==> config.mk <==
export PLATFORM = asap7
export DESIGN_NAME = addsub_issue_flat
export DESIGN_NICKNAME = d
export VERILOG_FILES = /design/src/rtl/addsub_issue_if.sv /design/src/rtl/addsub_issue.sv /design/src/flat_wrapper.sv
export SDC_FILE = /design/constraint.sdc
export NUM_CORES = 1
export LEC_CHECK = 0
export ABC_AREA = 1
export BUFFER_PORTS_ARGS = -buffer_cell BUFx4_ASAP7_75t_R
export CAP_MARGIN = 5
export CORE_UTILIZATION = 59
export CORNER = TC
export DETAILED_ROUTE_END_ITERATION = 10
export GPL_TIMING_DRIVEN = 0
export PLACE_DENSITY = 0.86
export SLEW_MARGIN = 40
export SYNTH_ARGS = -nofsm -noshare
export SYNTH_HDL_FRONTEND = slang
export SYNTH_SLANG_ARGS = --single-unit
==> constraint.sdc <==
# times in ps, capacitances in fF
create_clock -name clk -period 380 [get_ports clk]
set_input_delay 76 -clock clk [delete_from_list [all_inputs] [get_ports clk]]
set_output_delay 76 -clock clk [all_outputs]
set_load 2 [all_outputs]
==> src/rtl/addsub_issue_if.sv <==
// Request, issue and result-tag signals between the addsub issue queue and its neighbours.
// The master side supplies requests and issue permission; the slave side is the queue.
interface addsub_issue_if #(
    parameter int WIDTH = 8,
    parameter int DEPTH = 4,
    parameter int TAG_W = 4
);
    localparam int CNT_W = $clog2(DEPTH) + 1;

    logic             in_valid;
    logic             in_ready;
    logic [WIDTH-1:0] in_dataa;
    logic [WIDTH-1:0] in_datab;
    logic             in_add_sub;
    logic             issue_en;
    logic [WIDTH-1:0] op_dataa;
    logic [WIDTH-1:0] op_datab;
    logic             op_add_sub;
    logic             op_valid;
    logic [TAG_W-1:0] op_tag;
    logic             res_valid;
    logic [TAG_W-1:0] res_tag;
    logic [CNT_W-1:0] count;

    modport master (
        output in_valid, in_dataa, in_datab, in_add_sub, issue_en,
        input  in_ready, op_dataa, op_datab, op_add_sub, op_valid, op_tag,
               res_valid, res_tag, count
    );

    modport slave (
        input  in_valid, in_dataa, in_datab, in_add_sub, issue_en,
        output in_ready, op_dataa, op_datab, op_add_sub, op_valid, op_tag,
               res_valid, res_tag, count
    );
endinterface

==> src/rtl/addsub_issue.sv <==
// Operand issue queue feeding the registered addsub stage, with a result-valid strobe
// and sequence tag delayed one cycle to line up with the addsub result register.
module addsub_issue #(
    parameter int WIDTH = 8,
    parameter int DEPTH = 4,
    parameter int TAG_W = 4
) (
    input  logic          clk,
    input  logic          reset,
    addsub_issue_if.slave bus
);
    localparam int PTR_W = $clog2(DEPTH);
    localparam int CNT_W = PTR_W + 1;

    logic [WIDTH-1:0] mem_a  [DEPTH];
    logic [WIDTH-1:0] mem_b  [DEPTH];
    logic             mem_op [DEPTH];

    logic [PTR_W-1:0] wr_ptr;
    logic [PTR_W-1:0] rd_ptr;
    logic [CNT_W-1:0] count_q;
    logic [TAG_W-1:0] tag_ctr;

    logic [WIDTH-1:0] op_dataa_q;
    logic [WIDTH-1:0] op_datab_q;
    logic             op_add_sub_q;
    logic             op_valid_q;
    logic [TAG_W-1:0] op_tag_q;
    logic             res_valid_q;
    logic [TAG_W-1:0] res_tag_q;

    logic ready;
    logic push;
    logic pop;

    // Readiness looks only at the registered occupancy, so a full queue stays closed
    // even when an issue drains an entry in the same cycle.
    always_comb begin
        ready = !reset && (count_q < CNT_W'(DEPTH));
        push  = bus.in_valid && ready;
        pop   = bus.issue_en && (count_q != '0);
    end

    always_ff @(posedge clk) begin
        if (push) begin
            mem_a[wr_ptr]  <= bus.in_dataa;
            mem_b[wr_ptr]  <= bus.in_datab;
            mem_op[wr_ptr] <= bus.in_add_sub;
        end
    end

    always_ff @(posedge clk) begin
        if (reset) begin
            wr_ptr       <= '0;
            rd_ptr       <= '0;
            count_q      <= '0;
            tag_ctr      <= '0;
            op_dataa_q   <= '0;
            op_datab_q   <= '0;
            op_add_sub_q <= 1'b0;
            op_valid_q   <= 1'b0;
            op_tag_q     <= '0;
            res_valid_q  <= 1'b0;
            res_tag_q    <= '0;
        end else begin
            if (push) begin
                wr_ptr <= wr_ptr + PTR_W'(1);
            end

            // Operand registers hold their last values when nothing issues.
            if (pop) begin
                rd_ptr       <= rd_ptr + PTR_W'(1);
                op_dataa_q   <= mem_a[rd_ptr];
                op_datab_q   <= mem_b[rd_ptr];
                op_add_sub_q <= mem_op[rd_ptr];
                op_tag_q     <= tag_ctr;
                op_valid_q   <= 1'b1;
                tag_ctr      <= tag_ctr + TAG_W'(1);
            end else begin
                op_valid_q   <= 1'b0;
            end

            if (push && !pop) begin
                count_q <= count_q + CNT_W'(1);
            end else if (!push && pop) begin
                count_q <= count_q - CNT_W'(1);
            end

            res_valid_q <= op_valid_q;
            res_tag_q   <= op_tag_q;
        end
    end

    assign bus.in_ready   = ready;
    assign bus.op_dataa   = op_dataa_q;
    assign bus.op_datab   = op_datab_q;
    assign bus.op_add_sub = op_add_sub_q;
    assign bus.op_valid   = op_valid_q;
    assign bus.op_tag     = op_tag_q;
    assign bus.res_valid  = res_valid_q;
    assign bus.res_tag    = res_tag_q;
    assign bus.count      = count_q;
endmodule

==> src/flat_wrapper.sv <==
// flat-port wrapper written by rule: the top's interface ports become plain ports
module addsub_issue_flat 
#(
    parameter int WIDTH = 8,
    parameter int DEPTH = 4,
    parameter int TAG_W = 4
)
  (clk, reset, bus_in_valid, bus_in_dataa, bus_in_datab, bus_in_add_sub, bus_issue_en, bus_in_ready, bus_op_dataa, bus_op_datab, bus_op_add_sub, bus_op_valid, bus_op_tag, bus_res_valid, bus_res_tag, bus_count);
  addsub_issue_if #(.WIDTH(WIDTH), .DEPTH(DEPTH), .TAG_W(TAG_W)) bus_i ();
  input  logic clk;
  input  logic reset;
  input wire logic [$bits(bus_i.in_valid)-1:0] bus_in_valid;
  input wire logic [$bits(bus_i.in_dataa)-1:0] bus_in_dataa;
  input wire logic [$bits(bus_i.in_datab)-1:0] bus_in_datab;
  input wire logic [$bits(bus_i.in_add_sub)-1:0] bus_in_add_sub;
  input wire logic [$bits(bus_i.issue_en)-1:0] bus_issue_en;
  output wire logic [$bits(bus_i.in_ready)-1:0] bus_in_ready;
  output wire logic [$bits(bus_i.op_dataa)-1:0] bus_op_dataa;
  output wire logic [$bits(bus_i.op_datab)-1:0] bus_op_datab;
  output wire logic [$bits(bus_i.op_add_sub)-1:0] bus_op_add_sub;
  output wire logic [$bits(bus_i.op_valid)-1:0] bus_op_valid;
  output wire logic [$bits(bus_i.op_tag)-1:0] bus_op_tag;
  output wire logic [$bits(bus_i.res_valid)-1:0] bus_res_valid;
  output wire logic [$bits(bus_i.res_tag)-1:0] bus_res_tag;
  output wire logic [$bits(bus_i.count)-1:0] bus_count;
  assign bus_i.in_valid = bus_in_valid;
  assign bus_i.in_dataa = bus_in_dataa;
  assign bus_i.in_datab = bus_in_datab;
  assign bus_i.in_add_sub = bus_in_add_sub;
  assign bus_i.issue_en = bus_issue_en;
  assign bus_in_ready = bus_i.in_ready;
  assign bus_op_dataa = bus_i.op_dataa;
  assign bus_op_datab = bus_i.op_datab;
  assign bus_op_add_sub = bus_i.op_add_sub;
  assign bus_op_valid = bus_i.op_valid;
  assign bus_op_tag = bus_i.op_tag;
  assign bus_res_valid = bus_i.res_valid;
  assign bus_res_tag = bus_i.res_tag;
  assign bus_count = bus_i.count;
  addsub_issue #(.WIDTH(WIDTH), .DEPTH(DEPTH), .TAG_W(TAG_W)) u_core (.clk(clk), .reset(reset), .bus(bus_i));
endmodule
==> run summary, run 1 <==
The number of antenna diodes in the final layout is 0. The part of the power in registers came out at between 40% and 50%. The maximum fanout encountered on the critical timing path is 6.

After the last flow step, the layout net total stands at around 600. The via count of the first global-routing pass came out at between 4000 and 5000. The placeable core area is 117 um^2. The final count of hold timing violations was 0. The buffering stage count on the worst path with inverters included is 2. The final critical-path required period is 287 ps. The total DRC errors in the routed layout came out at 0. The worst hold path startpoint is reset. The combined global-route utilization of all metal layers came out at 9.74%. For this design the total switching power over the nets is around 0.45 mW. For hold timing, the worst endpoint is u_core.bus.res_tag[2].

The number of violations reported at the end of detailed-routing iteration 0 is 43. The weighted congestion reported at the end of routability-driven placement is 0.550. The logic depth of the worst path, buffers included came out at 3.

The floorplan step defined a die boundary enclosing between 150 and 200 um^2. The design internal power came out at just under 0.9 mW. Setup repair after global routing left no endpoint under its margin. By area the synthesized netlist is led by DFFHQNx1_ASAP7_75t_R 44%, OAI21x1_ASAP7_75t_R 15%, NAND2x1_ASAP7_75t_R 10%, NOR2x1_ASAP7_75t_R 5.1%, OA21x2_ASAP7_75t_R 3.9%. The number of instances in the synthesized netlist is 520.

The tightest min-delay check is of the input port to flop type. The leakage power is 73.7 nW. Input and output buffers added on the ports amount to 50. The count of max-cap constraint violations came out at 0. The remaining global-route overflow is 0. Excluding fillers, the count of instances in the completed layout stands at between 600 and 700. The via density per instance came out at slightly below 7. The total of flip-flops plus latches after synthesis is between 100 and 150. The share of the cycle needed by the critical path after routing is ~75%.

For this design the top-level I/O count stands at between 50 and 60. From synthesis to final layout, the design area changed by 13.3%. The number of H-tree branching levels came out at 3.

For this block, the via count after detailed routing is 4487. The register area share after synthesis came out at a little over two fifths. The worst slew slack as a fraction of its limit came out at ~74%.

The M3 demand-to-capacity share in global routing came out at between 20% and 30%. Dividing total power by cell area gives a power density of roughly 17000 mW/mm^2. The internal reg-to-reg setup slack is between 100 and 150 ps. The tree is rooted in a BUFx4_ASAP7_75t_R.

The worst register-to-register path ends at u_core.mem_b[0][4]. The critical path required time came out at roughly 300 ps. The number of nets in the synthesized netlist is 542. The max-slew violation count is 0. The count of different cell masters after synthesis is 24.

The global routing stage identified its most utilized layer as M2. The netlist area before placement is between 70 and 80 um^2. The ratio of cells with drive above 1 in the final layout came out at approximately 28%. The detailed placement HPWL came out at ~950 um. Before CTS, the worst setup slack after placement is a little over 60 ps.

The number of nets with antenna violations after routing came out at 0. The final setup violation count is 0. The worst-skew pair later-pin latency is 66 ps. The number of cells on the worst reg-to-reg path is 7. The flow ran to the end, and the final reports show no timing, DRC or antenna violations. The largest voltage drop on the vdd net is a little under 10 mV.

The starting density of the core came out at 60.0%. The number of CTS-inserted buffers came out at 9. The average footprint of a synthesized cell is 0.135 um^2. The die is around 13 um tall. Walking the worst path, the cells encountered are INVx4 -> NOR2x1 -> BUFx4.

The maximum clock frequency is 3490 MHz. The most used flip-flop cell after synthesis is DFFHQNx1_ASAP7_75t_R. The first-pass GRT wire length is around 2000 um.

Of the total power, combinational logic draws 37.4%. The clock slew seen by the registers of the worst setup and hold paths came out at slightly below 30 ps. The die outline width is 12.9 um. The average wire length per cell after detail routing is 1.92 um. The number of buffers on the longest clock path came out at 2.

The worst setup path is launched from a flop. The worst setup path is captured at an output pin. Post-CTS repair changed the size of 0 cells. The count of placed standard cells including taps came out at 650.

In this design, the largest share of critical-path delay is due to flip-flops. Entering global routing, the biggest net connects 17 pins. The M4 usage came out at under 10%.

In this run the critical register-to-register path is launched from u_core.bus.count[2]. The TritonCTS clock tree is built. For this run, the detailed router's first-pass iteration total came to 3. The global routing M2 resource utilization came out at between 20 and 25%. The quantity of hold-fixing buffers added after cts is 0. The classification of the worst setup path is flop to output pin.

The setup TNS after final layout is 0 ps. Among all stages on the critical path, the largest delay is contributed by DFFHQNx1_ASAP7_75t_R. The final worst slack is about 93 ps.

The portion of synthesized cell area occupied by the leading cell type is between 40% and 50%. The top cell type by total area after synthesis is DFFHQNx1_ASAP7_75t_R. Yosys instantiated no cell more often than DFFHQNx1_ASAP7_75t_R. The tree built by TritonCTS fans out to 106 sinks.

The clock skew is around 4.1 ps. The number of buffers inserted by post-CTS setup repair came out at 0. The async set-or-reset flop fraction in the synthesized netlist is 0%. The final wirelength came out at around 1300 um. The number of standard-cell rows in the floorplan came out at 40. The data arrival at the endpoint of the critical path is 211 ps. Sorting the synthesized cells by how often they occur yields 106 x DFFHQNx1_ASAP7_75t_R, 88 x OAI21x1_ASAP7_75t_R, 84 x NAND2x1_ASAP7_75t_R. The worst stage delay on the critical path came out at ~76 ps. The worst hold path was traced through 2 stages.

The pin slew with the least headroom to its limit came out at between 80 and 90 ps. The part of the power in the clock network came out at about 15%. Net switching is between 30% and 40% of the power. For this run, the number of Yosys warnings is 1.
-- state kept, by name (all words and copies together), names as in the netlist, 3 cells and up --
signal and cells:
u_core.tag_ctr 4, u_core.mem_op 4, u_core.bus.op_dataa 8, u_core.bus.count 3, u_core.bus.op_datab 8, u_core.mem_b 32, u_core.bus.op_tag 4, u_core.mem_a 32
u_core.bus.res_tag 4
-- per-stage QoR --
step           power (mW)  hold WS [ps]  util [%]  area (um^2)
6_report             1.34          28.3      68.0         79.8
5_1_grt              1.38          26.5      68.0         79.8
4_1_cts              1.34          27.8      68.0         79.8
3_5_place_dp         1.16          50.8      66.4         77.8
3_3_place_gp         1.15          50.3      66.4         77.8
2_1_floorplan        1.05          49.0         -         70.4
-- final cells by class --
class | instances | area, um^2
well taps | 80 | 2.33
inverters | 52 | 2.41
repair buffers | 50 | 5.10
fillers | 626 | 37.5
clock inverters | 2 | 0.175
flip-flops and latches | 106 | 30.9
plain buffers | 32 | 2.92
multi-input cells | 330 | 34.1
clock buffers | 14 | 1.78
-- layer usage --
layer  vias to the layer above  wire length (um)
M3                         211               657
M4                          34               115
M5                           0                31
M2                        2457               478
M7                           -                 0
M1                        1785                 -
M6                           0                 0
-- worst reg2reg max path: cells and delay by family (launching register included) --
kind | cells | stage delay (ps)
flip-flops | 1 | 78
buffers and inverters | 3 | 89
AO/OA/AOI/OAI | 1 | 10
AND/OR/NAND/NOR | 3 | 79
-- cell families after synthesis --
kind of cell / after synthesis / synth area share [%]
XOR/XNOR: 5 / 1.14
adder cells (fa/ha/maj): 1 / 0.290
AO/OA/AOI/OAI: 167 / 26.7
AND/OR/NAND/NOR: 157 / 20.4
flip-flops: 106 / 43.9
buffers and inverters: 84 / 7.56
-- worst max path at each step --
stage                          endpoint  slack, ps                 from
floorplan           u_core.bus.count[1]         83                reset
global placement    u_core.bus.count[1]         63                reset
detailed placement  u_core.bus.count[1]         61                reset
CTS                        bus_in_ready         92  u_core.bus.count[2]
global route               bus_in_ready         85  u_core.bus.count[2]
finish                     bus_in_ready         93  u_core.bus.count[2]
-- power groups by stage --
stage	logic, mW	clock network (mW)	registers [mW]
after global routing	0.525	0.206	0.649
final	0.501	0.197	0.641
after global placement	0.496	0	0.655
after floorplan	0.401	0	0.648
after CTS	0.504	0.197	0.641
after detailed placement	0.503	0	0.658
-- layout by cell type, fill, tap and decap left out --
| master | n |
|---|---|
| INVx4_ASAP7_75t_R | 2 |
| BUFx24_ASAP7_75t_R | 1 |
| XOR2x2_ASAP7_75t_R | 5 |
| INVx2_ASAP7_75t_R | 3 |
| BUFx3_ASAP7_75t_R | 10 |
| INVx3_ASAP7_75t_R | 1 |
| AOI21x1_ASAP7_75t_R | 14 |
| NAND2x2_ASAP7_75t_R | 1 |
| DFFHQNx1_ASAP7_75t_R | 106 |
| NAND3x1_ASAP7_75t_R | 2 |
| BUFx4_ASAP7_75t_R | 59 |
| BUFx4f_ASAP7_75t_R | 3 |
| OA21x2_ASAP7_75t_R | 27 |
| OAI21x1_ASAP7_75t_R | 88 |
| AND3x1_ASAP7_75t_R | 3 |
| OAI22x1_ASAP7_75t_R | 10 |
| NOR2x2_ASAP7_75t_R | 4 |
| AND2x2_ASAP7_75t_R | 21 |
| BUFx6f_ASAP7_75t_R | 6 |
| FAx1_ASAP7_75t_R | 1 |
| INVx1_ASAP7_75t_R | 47 |
| NOR3x2_ASAP7_75t_R | 1 |
| BUFx2_ASAP7_75t_R | 17 |
| OA22x2_ASAP7_75t_R | 2 |
| INVx5_ASAP7_75t_R | 1 |
| AO22x1_ASAP7_75t_R | 2 |
| AO21x1_ASAP7_75t_R | 24 |
| NAND2x1_ASAP7_75t_R | 84 |
| NOR2x1_ASAP7_75t_R | 41 |
Power figures use the tool's default switching activity.
==> run 2, diff against run 1 <==
--- a/config.mk
+++ b/config.mk
@@ -5,14 +5,14 @@
 export SDC_FILE = /design/constraint.sdc
 export NUM_CORES = 1
 export LEC_CHECK = 0
-export ABC_AREA = 1
+export ABC_AREA = 0
 export BUFFER_PORTS_ARGS = -buffer_cell BUFx4_ASAP7_75t_R
 export CAP_MARGIN = 5
-export CORE_UTILIZATION = 59
+export CORE_UTILIZATION = 53
 export CORNER = TC
 export DETAILED_ROUTE_END_ITERATION = 10
 export GPL_TIMING_DRIVEN = 0
-export PLACE_DENSITY = 0.86
+export PLACE_DENSITY = 0.82
 export SLEW_MARGIN = 40
 export SYNTH_ARGS = -nofsm -noshare
 export SYNTH_HDL_FRONTEND = slang
==> constraint.sdc (replaced) <==
# times in ps, capacitances in fF
create_clock -name clk -period 250 [get_ports clk]
set_input_delay 50 -clock clk [delete_from_list [all_inputs] [get_ports clk]]
set_output_delay 50 -clock clk [all_outputs]
set_load 2 [all_outputs]
==> run 2 against run 1 <==
Against the previous run:
- the flow now finishes with violations (negative setup slack)
- clock power grew 35%
- total power grew 73%
- cell count is 1.5% higher
- area after synthesis decreased by 3.6%
- sequential power rose by 64%
- synthesized cell count is 2.1% lower
- highest routed layer unchanged
- die area is 6.2% higher
- via count grew 4.3%
- clock-buffer cell count up 1
- largest cell class is now registers
- wire length increased by 6.4%
==> run summary, run 2 <==
The iteration count of the initial detailed-routing pass was 4 (+1). The clock sink count is 106 (unchanged). The post-synth net total is 531 (-2.0%). The M2 routed wirelength after detailed routing came out at 528 um (+10%). The count of different cell masters after synthesis came out at 33 (+38%).

In this run the worst hold path is classified as input port to flop. The register area share after synthesis came out at 45.6% (+1.6 points). The number of nets with antenna violations after routing came out at 0 (unchanged). STA classifies the critical path startpoint as a flop. The total DRC errors in the routed layout is 0 (unchanged). The top-level I/O count is 52 (unchanged). Setup repair after global routing could not meet its margin everywhere. The remaining global-route overflow is 0 (unchanged). DFFHQNx1_ASAP7_75t_R is the most common cell in the netlist. The run finished, with violations left. The final setup violation count came out at 38 (+38). The final worst slack came out at -29.2 ps (-122 ps).

The power density over the cells is 29100 mW/mm^2 (+74%). The final standard cell utilization of the core was 63.5% (-4.6 points). The number of instances in the synthesized netlist is 509 (-2.1%).

The largest net degree at the start of global routing came out at 16 (-1). The most frequently used flop master after synthesis is DFFHQNx1_ASAP7_75t_R. The final count of hold timing violations is 0 (unchanged). The internal reg-to-reg setup slack came out at -29 ps (-141 ps).

The via count of the first global-routing pass came out at 4243 (-1.2%). The sum of M3 wire segment lengths after detailed routing came out at 647 um (-1.5%). The total design power is 2.31 mW (+73%).

The final wirelength came out at 1360 um (+6.4%). The critical path startpoint is u_core.bus.count[0]. The startpoint identified for the worst hold timing path is bus_in_datab[4]. The starting density of the core is 54.3% (-5.7 points).

The worst setup path is captured at a flop. The worst path in the final design needs a cycle of about 280 ps, including I/O delays and setup. The critical path required time is 316 ps (+12 ps). The first-pass GRT wire length came to 2100 um (+2.2%). The number of standard-cell rows in the floorplan came out at 41 (+2.5%). The setup TNS after final layout came to -289 ps (-289 ps). The die outline width came out at 13.3 um (+3.0%). The worst-skew pair later-pin latency came out at 67 ps (about the same). The detailed placement HPWL is 925 um (-2.8%). The total of flip-flops plus latches after synthesis is 106 (unchanged). The leakage power is 74.6 nW (+1.2%). The net count of the finished layout is 611 (+1.3%). In this run the critical register-to-register path is captured at u_core.bus.count[1].

The combined global-route utilization of all metal layers is 9.48% (-0.26 points). The top cell type by total area after synthesis is DFFHQNx1_ASAP7_75t_R. The commonest cells after synthesis are 106 x DFFHQNx1_ASAP7_75t_R, 76 x NAND2x1_ASAP7_75t_R, 68 x INVx1_ASAP7_75t_R.

The final antenna diode count came out at 0 (unchanged). The data arrival at the endpoint of the critical path is 345 ps (+134 ps). The max-slew violation count came out at 0 (unchanged). The count of input and output buffers is 49 (-2.0%).

The source of the worst register-to-register timing path is u_core.bus.count[0]. The total number of vias was 4681 (+4.3%). The worst hold slack across all endpoints came to 10.5 ps (-17.8 ps). By area the synthesized netlist is led by DFFHQNx1_ASAP7_75t_R 46%, NAND2x1_ASAP7_75t_R 9.8%, OA211x2_ASAP7_75t_R 9.5%, NOR2x1_ASAP7_75t_R 5.4%, OA21x2_ASAP7_75t_R 5.4%.

The die outline area is 177 um^2 (+6.2%). The via density per instance was 6.92 (+2.8%). The weighted congestion reported at the end of routability-driven placement came to 0.546 (-0.65%).

The maximum clock frequency is between 3000 and 4000 MHz. The largest registers in the layout are u_core.mem_a: 32 flops, u_core.mem_b: 32 flops. The pin slew with the least headroom to its limit is 89.0 ps (+4.27 ps). The most frequent standard cell in the layout excluding fill and tap cells is DFFHQNx1_ASAP7_75t_R.

The worst slew slack as a fraction of its limit is 72.2% (-1.3 points). The average wire length per cell after detail routing is 2.02 um (+4.8%). The length of routed M4 wiring was 144 um (+25%).

The worst setup path is of the flop to flop kind. The clock skew is 4.33 ps (+0.202 ps). The synthesis-to-finish area growth came out at 16.9%. The root buffer cell chosen for the clock tree is BUFx4_ASAP7_75t_R. The TritonCTS clock tree is built.

The largest voltage drop on the vdd net is 16.6 mV (+73%). In the layout the commonest cells are 105 x DFFHQNx1_ASAP7_75t_R, 76 x NAND2x1_ASAP7_75t_R, 65 x INVx1_ASAP7_75t_R. The ratio of cells with drive above 1 in the final layout is 39.6% (+12 points). The final reports fail on negative setup slack. The number of buffers on the longest clock path is 2 (unchanged).

The yosys synthesis warning count came out at 1 (unchanged). The filler cell count is 608 (-2.9%). The number of cells traversed by the worst hold path came out at 2 (unchanged). The clock slew seen by the registers of the worst setup and hold paths is 29 ps (about the same). The post-placement setup slack came out at -70.5 ps (-131 ps). The final critical path takes up 112% of the cycle. The portion of synthesized cell area occupied by the leading cell type came to 45.6% (+1.6 points).

The path with the worst hold slack has its endpoint at u_core.mem_b[2][4]. The number of cell instances on the worst register-to-register path was 8 (+1). The number of CTS-inserted buffers came to 9 (unchanged).

The number of violations reported at the end of detailed-routing iteration 0 is 108 (+150%). The netlist area before placement is 67.9 um^2 (-3.6%). The average footprint of a synthesized cell is 0.133 um^2 (-1.5%). The placeable core area was 125 um^2 (+6.6%). The maximum fanout encountered on the critical timing path is 3 (-3). The async set-or-reset flop fraction in the synthesized netlist came to 0% (unchanged).

The count of max-cap constraint violations is 0 (unchanged). The number of H-tree branching levels is 3 (unchanged). The die height is 13.3 um (+3.0%).
[run 2: cell types whose count changed in the layout (fill, tap and decap cells not counted), sizes merged, moves of 9 or more]
cell   change
OR3       +19
OAI21     -87
OA211     +55
NAND2      -9
AOI21     -13
INV       +19
BUF       +22
AO21      +10
OAI22     -10
OA21       +9
AND2      -14
[run 2: worst max path at each step]
stage | to | slack, ps | cells past startpoint
final | u_core.bus.count[1] | -29 | 8
after floorplan | u_core.bus.count[1] | -57 | 10
after global placement | u_core.bus.count[1] | -68 | 9
after global routing | u_core.bus.count[1] | -41 | 8
after CTS | u_core.bus.count[1] | -48 | 10
after detailed placement | u_core.bus.count[1] | -70 | 9
[run 2: kinds of logic after synthesis]
| group | count (synthesis) | share of synthesized area [%] |
|---|---|---|
| adders and majority gates | 1 | 0.301 |
| xor gates and xnor gates | 5 | 1.18 |
| DFF | 106 | 45.6 |
| buffers and inverters | 106 | 10.8 |
| and+or+nand+nor | 162 | 22.1 |
| AOI/OAI and AO/OA | 129 | 20.1 |
[run 2: through the flow]
stage	area, um^2	instances
3_3_place_gp	75.4	640
2_1_floorplan	68.0	509
4_1_cts	78.1	667
3_5_place_dp	75.4	640
6_report	79.3	676
5_1_grt	79.3	676
[run 2: worst max-delay path: stages, from the launching register on]
cell and delay, ps:
DFFHQNx1_ASAP7_75t_R 61, AND3x4_ASAP7_75t_R 31, OR2x6_ASAP7_75t_R 22, AND4x1_ASAP7_75t_R 31
INVx2_ASAP7_75t_R 11, FAx1_ASAP7_75t_R 36, INVx1_ASAP7_75t_R 12, OR4x1_ASAP7_75t_R 36
OA211x2_ASAP7_75t_R 37
[run 2: metal layers]
| metal | part of all wire [%] | up-vias | GRT usage, % |
|---|---|---|---|
| M3 | 47 | 310 | 18.5 |
| M4 | 11 | 47 | 2.10 |
| M1 | - | 1819 | - |
| M5 | 3.2 | 0 | 3.36 |
| M6 | 0 | 0 | 0 |
| M7 | 0 | - | 0 |
| M2 | 39 | 2505 | 22.5 |
[run 2: what timing repair did]
action,CTS,global route
hold buffers,1,0
setup buffers,10,7
cloned,0,4
pin swaps,2,4
endpoints found under the hold margin,7,0
resized for setup,5,14
endpoints found under the setup margin,14,79
[run 2: layout make-up]
cell class                 count  area [um^2]  share of cell area, %
buffer                        32         3.99                   5.04
clock buffer                  15         1.57                   1.99
clock inverter                 1       0.0729                 0.0919
inverter                      72         3.32                   4.19
multi-input combinational    297         29.6                   37.4
sequential                   106         30.9                   39.0
tap                           82         2.39                   3.01
timing repair buffer          71         7.39                   9.32
[run 2: report_power, final]
group	switching, mW	total [mW]	internal, mW
Clock	0.157	0.266	0.110
Combinational	0.424	0.995	0.571
Sequential	0.151	1.05	0.897
